## src/rtl/pc_sequencer.sv

```systemverilog
// pc_sequencer
// Fetch-side sequencer for the MIPS core. Owns the architectural PC and picks
// each next fetch word address. The next address comes from the sequential
// increment or from one of four redirect sources. It drives the req/ready
// handshake to instruction memory and holds fetch while decode stalls. A fetch
// that a redirect overtakes while it is in flight is thrown away.
//
// Ports
//   i_clk, i_rst_n        clock and asynchronous active-low reset
//   i_stall               decode cannot accept an instruction; hold fetch
//   i_jal_req/_target     jump-and-link redirect (32-bit word address)
//   i_jump_req/_target    jump redirect (32-bit word address)
//   i_jr_req/_target      jump-register redirect (27 bits, zero-extended)
//   i_branch_req/_target  branch redirect; target 32'hFFFF_FFFF = not taken
//   o_imem_req            fetch request to instruction memory
//   o_imem_addr           fetch word address (always the current fetch address)
//   i_imem_ready          instruction memory completes the request this cycle
//   o_pc                  address of the instruction delivered to decode
//   o_pc_valid            one-cycle pulse: o_pc holds a newly fetched address
//   o_flush               one-cycle pulse: redirect accepted, kill younger work
module pc_sequencer #(
  parameter logic [31:0] RESET_PC = 32'h0000_0000
) (
  input  logic        i_clk,
  input  logic        i_rst_n,
  input  logic        i_stall,
  input  logic        i_jal_req,
  input  logic [31:0] i_jal_target,
  input  logic        i_jump_req,
  input  logic [31:0] i_jump_target,
  input  logic        i_jr_req,
  input  logic [26:0] i_jr_target,
  input  logic        i_branch_req,
  input  logic [31:0] i_branch_target,
  output logic        o_imem_req,
  output logic [31:0] o_imem_addr,
  input  logic        i_imem_ready,
  output logic [31:0] o_pc,
  output logic        o_pc_valid,
  output logic        o_flush
);

  typedef enum logic [1:0] {
    BOOT  = 2'd0,
    FETCH = 2'd1,
    HOLD  = 2'd2
  } state_t;

  state_t      r_state;
  logic [31:0] r_fetch_addr;
  logic [31:0] r_pc;
  logic        r_pc_valid;
  logic        r_flush;
  logic [31:0] r_pend_addr;
  logic        r_drop;

  state_t      w_state_nxt;
  logic [31:0] w_fetch_addr_nxt;
  logic [31:0] w_pc_nxt;
  logic        w_pc_valid_nxt;
  logic        w_flush_nxt;
  logic [31:0] w_pend_addr_nxt;
  logic        w_drop_nxt;

  logic        w_branch_ok;
  logic        w_redir;
  logic [31:0] w_redir_tgt;

  // An all-ones branch target is the not-taken marker, so it never redirects.
  assign w_branch_ok = i_branch_req && (i_branch_target != 32'hFFFF_FFFF);
  assign w_redir     = w_branch_ok || i_jr_req || i_jump_req || i_jal_req;

  // Redirect priority: branch, then jr, then jump, then jal.
  always_comb begin
    w_redir_tgt = i_jal_target;
    if (w_branch_ok) begin
      w_redir_tgt = i_branch_target;
    end else if (i_jr_req) begin
      w_redir_tgt = {5'b0, i_jr_target};
    end else if (i_jump_req) begin
      w_redir_tgt = i_jump_target;
    end
  end

  // Next-state and next-register logic. pc_valid and flush default low so
  // they only ever pulse for one cycle.
  always_comb begin
    w_state_nxt      = r_state;
    w_fetch_addr_nxt = r_fetch_addr;
    w_pc_nxt         = r_pc;
    w_pc_valid_nxt   = 1'b0;
    w_flush_nxt      = 1'b0;
    w_pend_addr_nxt  = r_pend_addr;
    w_drop_nxt       = r_drop;

    unique case (r_state)
      BOOT: begin
        w_state_nxt = FETCH;
      end

      FETCH: begin
        if (i_imem_ready) begin
          if (w_redir) begin
            // A redirect at completion beats any target parked while in flight.
            w_fetch_addr_nxt = w_redir_tgt;
            w_flush_nxt      = 1'b1;
            w_drop_nxt       = 1'b0;
          end else if (r_drop) begin
            // This response belongs to a path that was already redirected.
            w_fetch_addr_nxt = r_pend_addr;
            w_drop_nxt       = 1'b0;
          end else begin
            w_pc_nxt         = r_fetch_addr;
            w_pc_valid_nxt   = 1'b1;
            w_fetch_addr_nxt = r_fetch_addr + 32'd1;
          end
          w_state_nxt = i_stall ? HOLD : FETCH;
        end else if (w_redir) begin
          // The request address must stay stable until it completes. The
          // target is parked here, and the newest redirect wins.
          w_pend_addr_nxt = w_redir_tgt;
          w_drop_nxt      = 1'b1;
          w_flush_nxt     = 1'b1;
        end
      end

      HOLD: begin
        if (w_redir) begin
          w_fetch_addr_nxt = w_redir_tgt;
          w_flush_nxt      = 1'b1;
        end
        if (!i_stall) begin
          w_state_nxt = FETCH;
        end
      end

      default: begin
        w_state_nxt = BOOT;
      end
    endcase
  end

  always_ff @(posedge i_clk or negedge i_rst_n) begin
    if (!i_rst_n) begin
      r_state      <= BOOT;
      r_fetch_addr <= RESET_PC;
      r_pc         <= 32'h0;
      r_pc_valid   <= 1'b0;
      r_flush      <= 1'b0;
      r_pend_addr  <= 32'h0;
      r_drop       <= 1'b0;
    end else begin
      r_state      <= w_state_nxt;
      r_fetch_addr <= w_fetch_addr_nxt;
      r_pc         <= w_pc_nxt;
      r_pc_valid   <= w_pc_valid_nxt;
      r_flush      <= w_flush_nxt;
      r_pend_addr  <= w_pend_addr_nxt;
      r_drop       <= w_drop_nxt;
    end
  end

  assign o_imem_req  = (r_state == FETCH);
  assign o_imem_addr = r_fetch_addr;
  assign o_pc        = r_pc;
  assign o_pc_valid  = r_pc_valid;
  assign o_flush     = r_flush;

endmodule

```

## config.mk

```make
export PLATFORM = ihp-sg13g2
export DESIGN_NAME = pc_sequencer
export DESIGN_NICKNAME = d
export VERILOG_FILES = /design/src/rtl/pc_sequencer.sv
export SDC_FILE = /design/constraint.sdc
export NUM_CORES = 1
export LEC_CHECK = 0
export BUFFER_PORTS_ARGS = -buffer_cell sg13g2_buf_1
export CAP_MARGIN = 20
export CORE_ASPECT_RATIO = 0.75
export CORE_MARGIN = 20
export CORE_UTILIZATION = 55
export CTS_CLUSTER_SIZE = 4
export DETAILED_ROUTE_END_ITERATION = 16
export PLACE_DENSITY_LB_ADDON = 0.2
export REMOVE_ABC_BUFFERS = 1
export SYNTH_ARGS = -nofsm -noshare
export SYNTH_HDL_FRONTEND = slang
export SYNTH_SLANG_ARGS = --single-unit
```

## constraint.sdc

```tcl
create_clock -name i_clk -period 1.8 [get_ports i_clk]
set_clock_uncertainty 0.05 [all_clocks]
set_input_delay 0.18 -clock i_clk [delete_from_list [all_inputs] [get_ports i_clk]]
set_output_delay 0.18 -clock i_clk [all_outputs]
set_load 0.01 [all_outputs]
```

==> flow_summary.toml, run 1 <==
[outcome]
status = "complete, but fails checks"
violations = "max-fanout violations"

[sta]
drv_fanout = 1
worst_slew_pin_slew_ns = 0.386
period_share_pct = 91.9
fmax_mhz = 605
tns_ns = 0
finalSetupViolations = 0
hold_viol = 0
drv_slew = 0
rsz0062_at_grt = "false"
period_minus_slack_ns = 1.65
maxSlewHeadroom_pct = 84.6

[global_route]
grt_usage_pct = 11.6
grt_antenna_before_repair = 0
grt_overflow_total = 0
grt_pass1_vias = 6589
grt_max_degree = 17
grt_pass1_wl_um = 47000

[clocking]
postCtsSetupBuffers = 0
ctsRootBufferMaster = "buf_8"
cts.reportedPaths.clkPinSlew_ns = 0.03
numCtsBuffers = 17
cts.sinks = 101
cts_max_path_buffers = 2
clk_latency_ns = 0.31
cts_max_level = 4
cts_tree = "done"

[pwr]
power.leakage_nw = 474
vdd_drop_max_mv = 8.21
p_per_area_mw_per_mm2 = 587
total_power_mw = 8.49

[setup_path]
cp.required_ns = 1.93
path_buf_inv = 1
cp.depth = 7
path_max_fanout = 8
cpMostUsedCell = "o21ai_1"
crit_slowest_cell = "nor3_1"
critPathLaunchType = "flip-flop"
worstPathArrival_ns = 1.79
worstSetupPathType = "flip-flop to flip-flop"
cp_top_family = "simple AND/OR/NAND/NOR gates"
crit_chain = "nand4_1 > buf_1 > nor3_1 > xnor2_1 > o21ai_1 > a221oi_1 > o21ai_1"
crit_path_end_kind = "flip-flop"
reg2regPathDepth = 7
max_stage_delay_ns = 0.30

[drt]
routed_wl_um = 31100
route.detailed.drc = 0
drt_iter0_markers = 422
vias_per_cell = 6.56
first_pass_iters = 5
vias = 6601
antenna_left = 0
wl_per_cell_um = 30.9

[cells_and_area]
final_cell_area_mm2 = 0.0145
antenna_cells = 0
layout_common_cells = "buf_1 (283), mux2_1 (110), dfrbpq_1 (101)"
drive_gt1_share_pct = 5.57
areaGrowthSynthToFinish_pct = 22.0
layout_commonest_cell = "buf_1"
nets = 1128
final_util_pct = 70.7

[floorplan]
dieHeight_um = 167
rows = 32
die_w_um = 209
tapCellCount = 0
dieArea_mm2 = 0.0350
initial_core_util_pct = 57.9
fp.coreArea_mm2 = 0.0204
ioPinCount = 198

[synth]
netlist-cell-type-count = 29
ys_ff_latch = 101
synth.area.top_cells = "dfrbpq_1 (42%), mux2_1 (17%), o21ai_1 (6.3%)"
yosys.area.top_type_share_pct = 41.8
syn-instance-count = 726
yosys.area.top_type = "dfrbpq_1"
ys_warn_count = 1
synth.avg_cell_area_um2 = 16.3
synthesis.area_mm2 = 0.0118
ys_seq_area_share_pct = 41.8

[min_path]
hold_depth = 3
hold_path_class = "input port to flip-flop"

[run]
maxCapViolCount = 0

[placed_design]
hpwl_um = 25400
io_buffers = 197
place_congestion = 0.559
place_area_mm2 = 0.0136
[synthesized netlist by cell type, drive strengths merged]
cell / number
nor4: 11
nand2: 67
o21ai: 82
and4: 6
inv: 33
or4: 4
a221oi: 19
xor2: 4
nand4: 20
dfrbpq: 101
buf: 66
xnor2: 16
nand3: 11
nor2b: 11
a21o: 9
nor2: 26
a22oi: 27
or2: 3
mux2: 110
nor3: 24
a21oi: 42
nand2b: 21
and2: 11
or3: 2
[cells by family (layout without fill, tap and decap cells)]
logic type / count (synthesis) / after routing / synth area share (%)
simple gates: 217 / 217 / 16.4
compound gates: 179 / 179 / 15.3
mux: 110 / 110 / 16.9
flops: 101 / 101 / 41.8
buf+inv: 99 / 379 / 7.20
xor+xnor: 20 / 20 / 2.45
[worst min-delay path: cells and delay by family]
family                 cells  cell delay (ns)
AOI/OAI and AO/OA          2             0.14
buffers and inverters      1             0.07
[routing by layer]
layer | vias up | wire, µm | GRT usage, %
Metal3 | 291 | 14100 | 18.6
Metal1 | 3228 | - | -
Metal4 | 9 | 1720 | 0.621
Metal2 | 3073 | 15300 | 28.3
Metal5 | - | 49 | 0
[registers in the layout (all words and copies together), names as in the netlist]
| name | flops |
|---|---|
| o_imem_addr | 32 |
| o_pc | 32 |
| r_pend_addr | 32 |
| r_state | 2 |
| o_flush | 1 |
| o_pc_valid | 1 |
| r_drop | 1 |
[repair_timing]
item,4_1_cts,5_1_grt
setup endpoints to repair,0,0
hold buffers,1,0
endpoints found under the hold margin,2,0
resized for setup,0,0
[stage by stage]
| step | hold WS [ns] | setup WS, ns | instances |
|---|---|---|---|
| 6_report | 0.0702 | 0.147 | 1006 |
| 5_1_grt | 0.0504 | 0.00942 | 1006 |
| 4_1_cts | 0.0429 | 0.179 | 1006 |
| 3_5_place_dp | 0.239 | -0.0820 | 977 |
| 3_3_place_gp | 0.230 | -0.0845 | 977 |
| 2_1_floorplan | 0.210 | -1.93 | 660 |
[worst paths after layout]
check | startpoint | to | slack [ns]
hold / removal | i_branch_target[8] | o_imem_addr[8]$_DFFE_PN0P_ | 0.07
setup reg to reg | o_imem_addr[1]$_DFFE_PN0P_ | o_imem_addr[11]$_DFFE_PN0P_ | 0.15
min in group asynchronous | i_rst_n | o_pc[30]$_DFFE_PN0P_ | 0.12
max in group asynchronous | i_rst_n | o_flush$_DFF_PN0_ | 1.01
setup / recovery | o_imem_addr[1]$_DFFE_PN0P_ | o_imem_addr[11]$_DFFE_PN0P_ | 0.15
hold reg to reg | r_state[0]$_DFFE_PN0P_ | r_state[0]$_DFFE_PN0P_ | 0.25
[area by class of cell]
cell class / instances / area (µm²)
Inverter: 33 / 180
Sequential cell: 101 / 4950
Multi-Input combinational cell: 526 / 6040
Clock inverter: 11 / 59.9
Clock buffer: 17 / 749
Fill cell: 943 / 5980
Timing Repair Buffer: 318 / 2470
[report_power, final]
part	internal, mW	total (mW)	switching (mW)
Clock	1.35	2.04	0.695
Sequential	4.04	4.46	0.425
Combinational	0.906	1.98	1.07
No activity file was read; power rests on OpenSTA's default activity.
==> inputs of run 2 (changes only) <==
- clock period: 1.8 -> 1.6 ns (I/O delays scaled with it)
==> flow_summary.toml, run 2 (synthesis results as in run 1) <==
[clocking]
cts_tree = "done"
numCtsBuffers = 17
ctsRootBufferMaster = "buf_8"
clk_latency_ns = 0.30
cts.reportedPaths.clkPinSlew_ns = 0.03
cts_max_path_buffers = 2
cts.sinks = 101
cts_max_level = 4

[min_path]
hold_end = "r_drop$_DFFE_PN0P_"
min_from = "i_imem_ready"
hold_depth = 2
hold_path_class = "input port to flip-flop"

[pwr]
vdd_drop_max_mv = 9.34
power.leakage_nw = 441
p_per_area_mw_per_mm2 = 644
total_power_mw = 9.75

[setup_path]
worstSetupPathType = "flip-flop to flip-flop"
cp.required_ns = 1.71
crit_path_end_kind = "flip-flop"
r2r_slack_ns = 0.09
path_max_fanout = 7
reg2regPathDepth = 7
cp-startpoint = "o_imem_addr[5]$_DFFE_PN0P_"
crit_chain = "and4_1 > nand4_1 > buf_2 > nor3_1 > xnor2_1 > o21ai_1 > a22oi_1"
reg2reg_to = "o_imem_addr[18]$_DFFE_PN0P_"
crit-reg2reg-launch = "o_imem_addr[5]$_DFFE_PN0P_"
worstPathArrival_ns = 1.62
max_stage_delay_ns = 0.24
cp_top_family = "simple AND/OR/NAND/NOR gates"
critPathLaunchType = "flip-flop"
crit_slowest_cell = "dfrbpq_1"
path_buf_inv = 1

[outcome]
violations = "max-fanout violations"
status = "complete, but fails checks"

[sta]
drv_fanout = 1
maxSlewHeadroom_pct = 89.1
drv_slew = 0
period_share_pct = 94.6
fin_hold_ws_ns = 0.0868
hold_viol = 0
rsz0062_at_grt = "false"
fmax_mhz = 661
finalSetupViolations = 0
layout_setup_ws_ns = 0.0861
period_minus_slack_ns = 1.51
worst_slew_pin_slew_ns = 0.274

[drt]
vias = 6913
antenna_left = 0
drt_iter0_markers = 451
wl_metal3_um = 14400
metal2Wirelength_um = 16500
route.detailed.drc = 0
metal4WireLength_um = 1860
wl_per_cell_um = 31.0
vias_per_cell = 6.52
top_layer = "Metal5"
routed_wl_um = 32800
first_pass_iters = 5

[global_route]
grt_overflow_total = 0
grt_usage_pct = 12.3
grt_max_degree = 17
grt_antenna_before_repair = 0
grt_pass1_vias = 6899
grt_pass1_wl_um = 49700

[floorplan]
initial_core_util_pct = 57.9
rows = 32
die_w_um = 209
tapCellCount = 0
dieHeight_um = 167
dieArea_mm2 = 0.0350
ioPinCount = 198
fp.coreArea_mm2 = 0.0204

[cells_and_area]
final_cell_area_mm2 = 0.0152
nFillCells = 913
final_util_pct = 74.1
layout_commonest_cell = "buf_1"
nets = 1183
antenna_cells = 0
layout_common_cells = "buf_1 (308), mux2_1 (110), dfrbpq_1 (99)"
areaGrowthSynthToFinish_pct = 28.0
drive_gt1_share_pct = 8.39

[placed_design]
place_area_mm2 = 0.0143
place_congestion = 0.562
hpwl_um = 26900
io_buffers = 197
pre_cts_ws_ns = -0.201

[run]
maxCapViolCount = 0
[run 2: cell types whose count changed in the layout (fill, tap and decap cells not counted)]
cell / delta
and4_1: -1
buf_2: +12
buf_1: +25
buf_16: +2
buf_8: +9
dfrbpq_1: -2
dfrbpq_2: +2
and4_2: +1
buf_4: +7
[run 2: layout make-up]
type / instances / area (µm²) / area share (%)
clock inverter: 11 / 59.9 / 0.395
sequential: 101 / 4950 / 32.7
timing repair buffer: 373 / 3170 / 20.9
clock buffer: 17 / 749 / 4.94
multi-input combinational: 526 / 6040 / 39.9
inverter: 33 / 180 / 1.19
[run 2: how the worst max path moves through the flow]
stage,endpoint,cells after the start
3_3_place_gp,o_pc[4]$_DFFE_PN0P_,10
4_1_cts,o_imem_addr[11]$_DFFE_PN0P_,8
6_report,o_imem_addr[18]$_DFFE_PN0P_,7
5_1_grt,o_imem_addr[25]$_DFFE_PN0P_,6
2_1_floorplan,o_pc[0]$_DFFE_PN0P_,6
3_5_place_dp,o_imem_addr[17]$_DFFE_PN0P_,10
[run 2: repair_timing]
action,in CTS,in global routing
setup endpoints to repair,0,16
hold endpoints to repair,2,0
setup buffers,0,3
hold buffers,1,0
gates resized for setup,0,9
[run 2: layer usage]
layer | up-vias | track usage, %
Metal1 | 3346 | -
Metal2 | 3246 | 30.2
Metal3 | 317 | 19.3
Metal4 | 4 | 0.925
Metal5 | - | 0
[run 2: through the flow]
step	TNS, ns	cells
floorplan	-165.38	660
global placement	-11.26	1029
detailed placement	-11.80	1029
CTS	0	1058
global route	0	1061
finish	0	1061
[run 2: power by group]
part / internal (mW) / switching, mW / total (mW)
Sequential: 4.54 / 0.409 / 4.95
Clock: 1.52 / 0.784 / 2.30
Combinational: 1.14 / 1.36 / 2.50
Total: 7.20 / 2.55 / 9.75
==> inputs of run 3 (changes only) <==
==> constraint.sdc (replaced) <==
create_clock -name i_clk -period 1.6 [get_ports i_clk]
set_clock_uncertainty 0.05 [all_clocks]
set_input_delay 0.32 -clock i_clk [delete_from_list [all_inputs] [get_ports i_clk]]
set_output_delay 0.32 -clock i_clk [all_outputs]
set_load 0.01 [all_outputs]
==> flow_summary.toml, run 3 (synthesis results as in run 1) <==
[drt]
routed_wl_um = 32500
metal4WireLength_um = 2130
drt_iter0_markers = 491
vias_per_cell = 6.41
wl_per_cell_um = 30.1
first_pass_iters = 5
wl_metal3_um = 14300
vias = 6934
route.detailed.drc = 0
metal2Wirelength_um = 16100
antenna_left = 0

[global_route]
grt_pass1_wl_um = 49400
grt_overflow_total = 0
grt_pass1_vias = 6969
grt_usage_pct = 12.2
grt_antenna_before_repair = 0
grt_max_degree = 17

[cells_and_area]
antenna_cells = 0
layout_common_cells = "buf_1 (329), mux2_1 (110), dfrbpq_1 (99)"
nFillCells = 886
layout_commonest_cell = "buf_1"
final_util_pct = 75.3
final_cell_area_mm2 = 0.0154
areaGrowthSynthToFinish_pct = 30.0
nets = 1204
drive_gt1_share_pct = 8.69

[clocking]
cts.sinks = 101
cts_max_level = 4
postCtsHoldBufs = 0
clk_latency_ns = 0.30
cts_tree = "done"
numCtsBuffers = 17
cts_max_path_buffers = 2
cts.reportedPaths.clkPinSlew_ns = 0.03
ctsRootBufferMaster = "buf_8"

[setup_path]
worstPathArrival_ns = 1.70
worstSetupPathType = "flip-flop to flip-flop"
crit_path_end_kind = "flip-flop"
cp.required_ns = 1.71
path_max_fanout = 5
max_stage_delay_ns = 0.26
crit_slowest_cell = "and4_1"
critPathLaunchType = "flip-flop"
crit_chain = "and4_1 > nand4_1 > buf_1 > nor4_1 > nor3_1 > and2_1 > a221oi_1"

[pwr]
p_per_area_mw_per_mm2 = 634
vdd_drop_max_mv = 12.6
total_power_mw = 9.75
power.leakage_nw = 433

[sta]
drv_fanout = 1
finalSetupViolations = 0
maxSlewHeadroom_pct = 86.9
layout_setup_ws_ns = 0.00690
fin_hold_ws_ns = 0.163
hold_viol = 0
period_minus_slack_ns = 1.59
fmax_mhz = 628
drv_slew = 0
period_share_pct = 99.6
worst_slew_pin_slew_ns = 0.329

[placed_design]
pre_cts_ws_ns = -0.361
hpwl_um = 26800
place_congestion = 0.560
io_buffers = 197
place_area_mm2 = 0.0144

[floorplan]
dieHeight_um = 167
dieArea_mm2 = 0.0350
ioPinCount = 198
tapCellCount = 0
initial_core_util_pct = 57.9
fp.coreArea_mm2 = 0.0204
rows = 32
die_w_um = 209

[outcome]
violations = "max-fanout violations"
status = "complete, but fails checks"

[run]
maxCapViolCount = 0

[min_path]
hold_path_class = "input port to flip-flop"
## run 3: changes by cell type in the layout (fill, tap and decap cells not counted), moves of 2 or more
cell    before  now
nor4_2       0    2
buf_4       14   24
buf_1      308  329
buf_8       14   17
buf_2       35   24
nor4_1      11    9
## run 3: worst paths after layout
check	to	cells past startpoint	start	slack, ns
max	o_imem_addr[22]$_DFFE_PN0P_	7	o_imem_addr[7]$_DFFE_PN0P_	0.007
max reg2reg	o_imem_addr[22]$_DFFE_PN0P_	7	o_imem_addr[7]$_DFFE_PN0P_	0.007
min	r_state[1]$_DFFE_PN0P_	2	i_stall	0.16
min in group asynchronous	o_pc[31]$_DFFE_PN0P_	2	i_rst_n	0.41
min reg2reg	r_state[0]$_DFFE_PN0P_	1	r_state[0]$_DFFE_PN0P_	0.26
max in group asynchronous	o_pc[2]$_DFFE_PN0P_	3	i_rst_n	0.70
## run 3: per-layer routing
layer   track usage, %  vias to the layer above  part of all wire, %
Metal5               0                        -                 0.16
Metal4           0.659                        6                  6.6
Metal1               -                     3393                    -
Metal2            30.2                     3176                   49
Metal3            19.3                      359                   44
## run 3: timing repair
action / in CTS / in global routing
setup buffers: 1 / 9
hold endpoints to repair: 0 / 0
pin swaps: 1 / 13
setup endpoints to repair: 33 / 43
resized for setup: 1 / 10
## run 3: critical path: cells and delay by family, from the launching register on
kind	cells	cell delay (ns)
and+or+nand+nor	5	0.86
DFF	1	0.24
AOI/OAI and AO/OA	1	0.17
buffers and inverters	1	0.16
## run 3: layout make-up
type	instances	area (µm²)	share of cell area, %
clock inverter	11	59.9	0.389
multi-input combinational	526	6080	39.5
clock buffer	17	749	4.87
inverter	33	180	1.17
sequential	101	4950	32.2
timing repair buffer	394	3380	21.9
## run 3: metrics by stage
step | TNS [ns] | std cells
3_3_place_gp | -27.18 | 1044
2_1_floorplan | -181.22 | 660
6_report | 0 | 1082
3_5_place_dp | -26.71 | 1044
5_1_grt | -0.00192 | 1082
4_1_cts | 0 | 1073
## run 3: where the power goes
group	switching (mW)	total, mW	internal (mW)
logic	1.33	2.48	1.15
clock network	0.790	2.31	1.52
registers	0.416	4.96	4.54
total	2.54	9.75	7.22
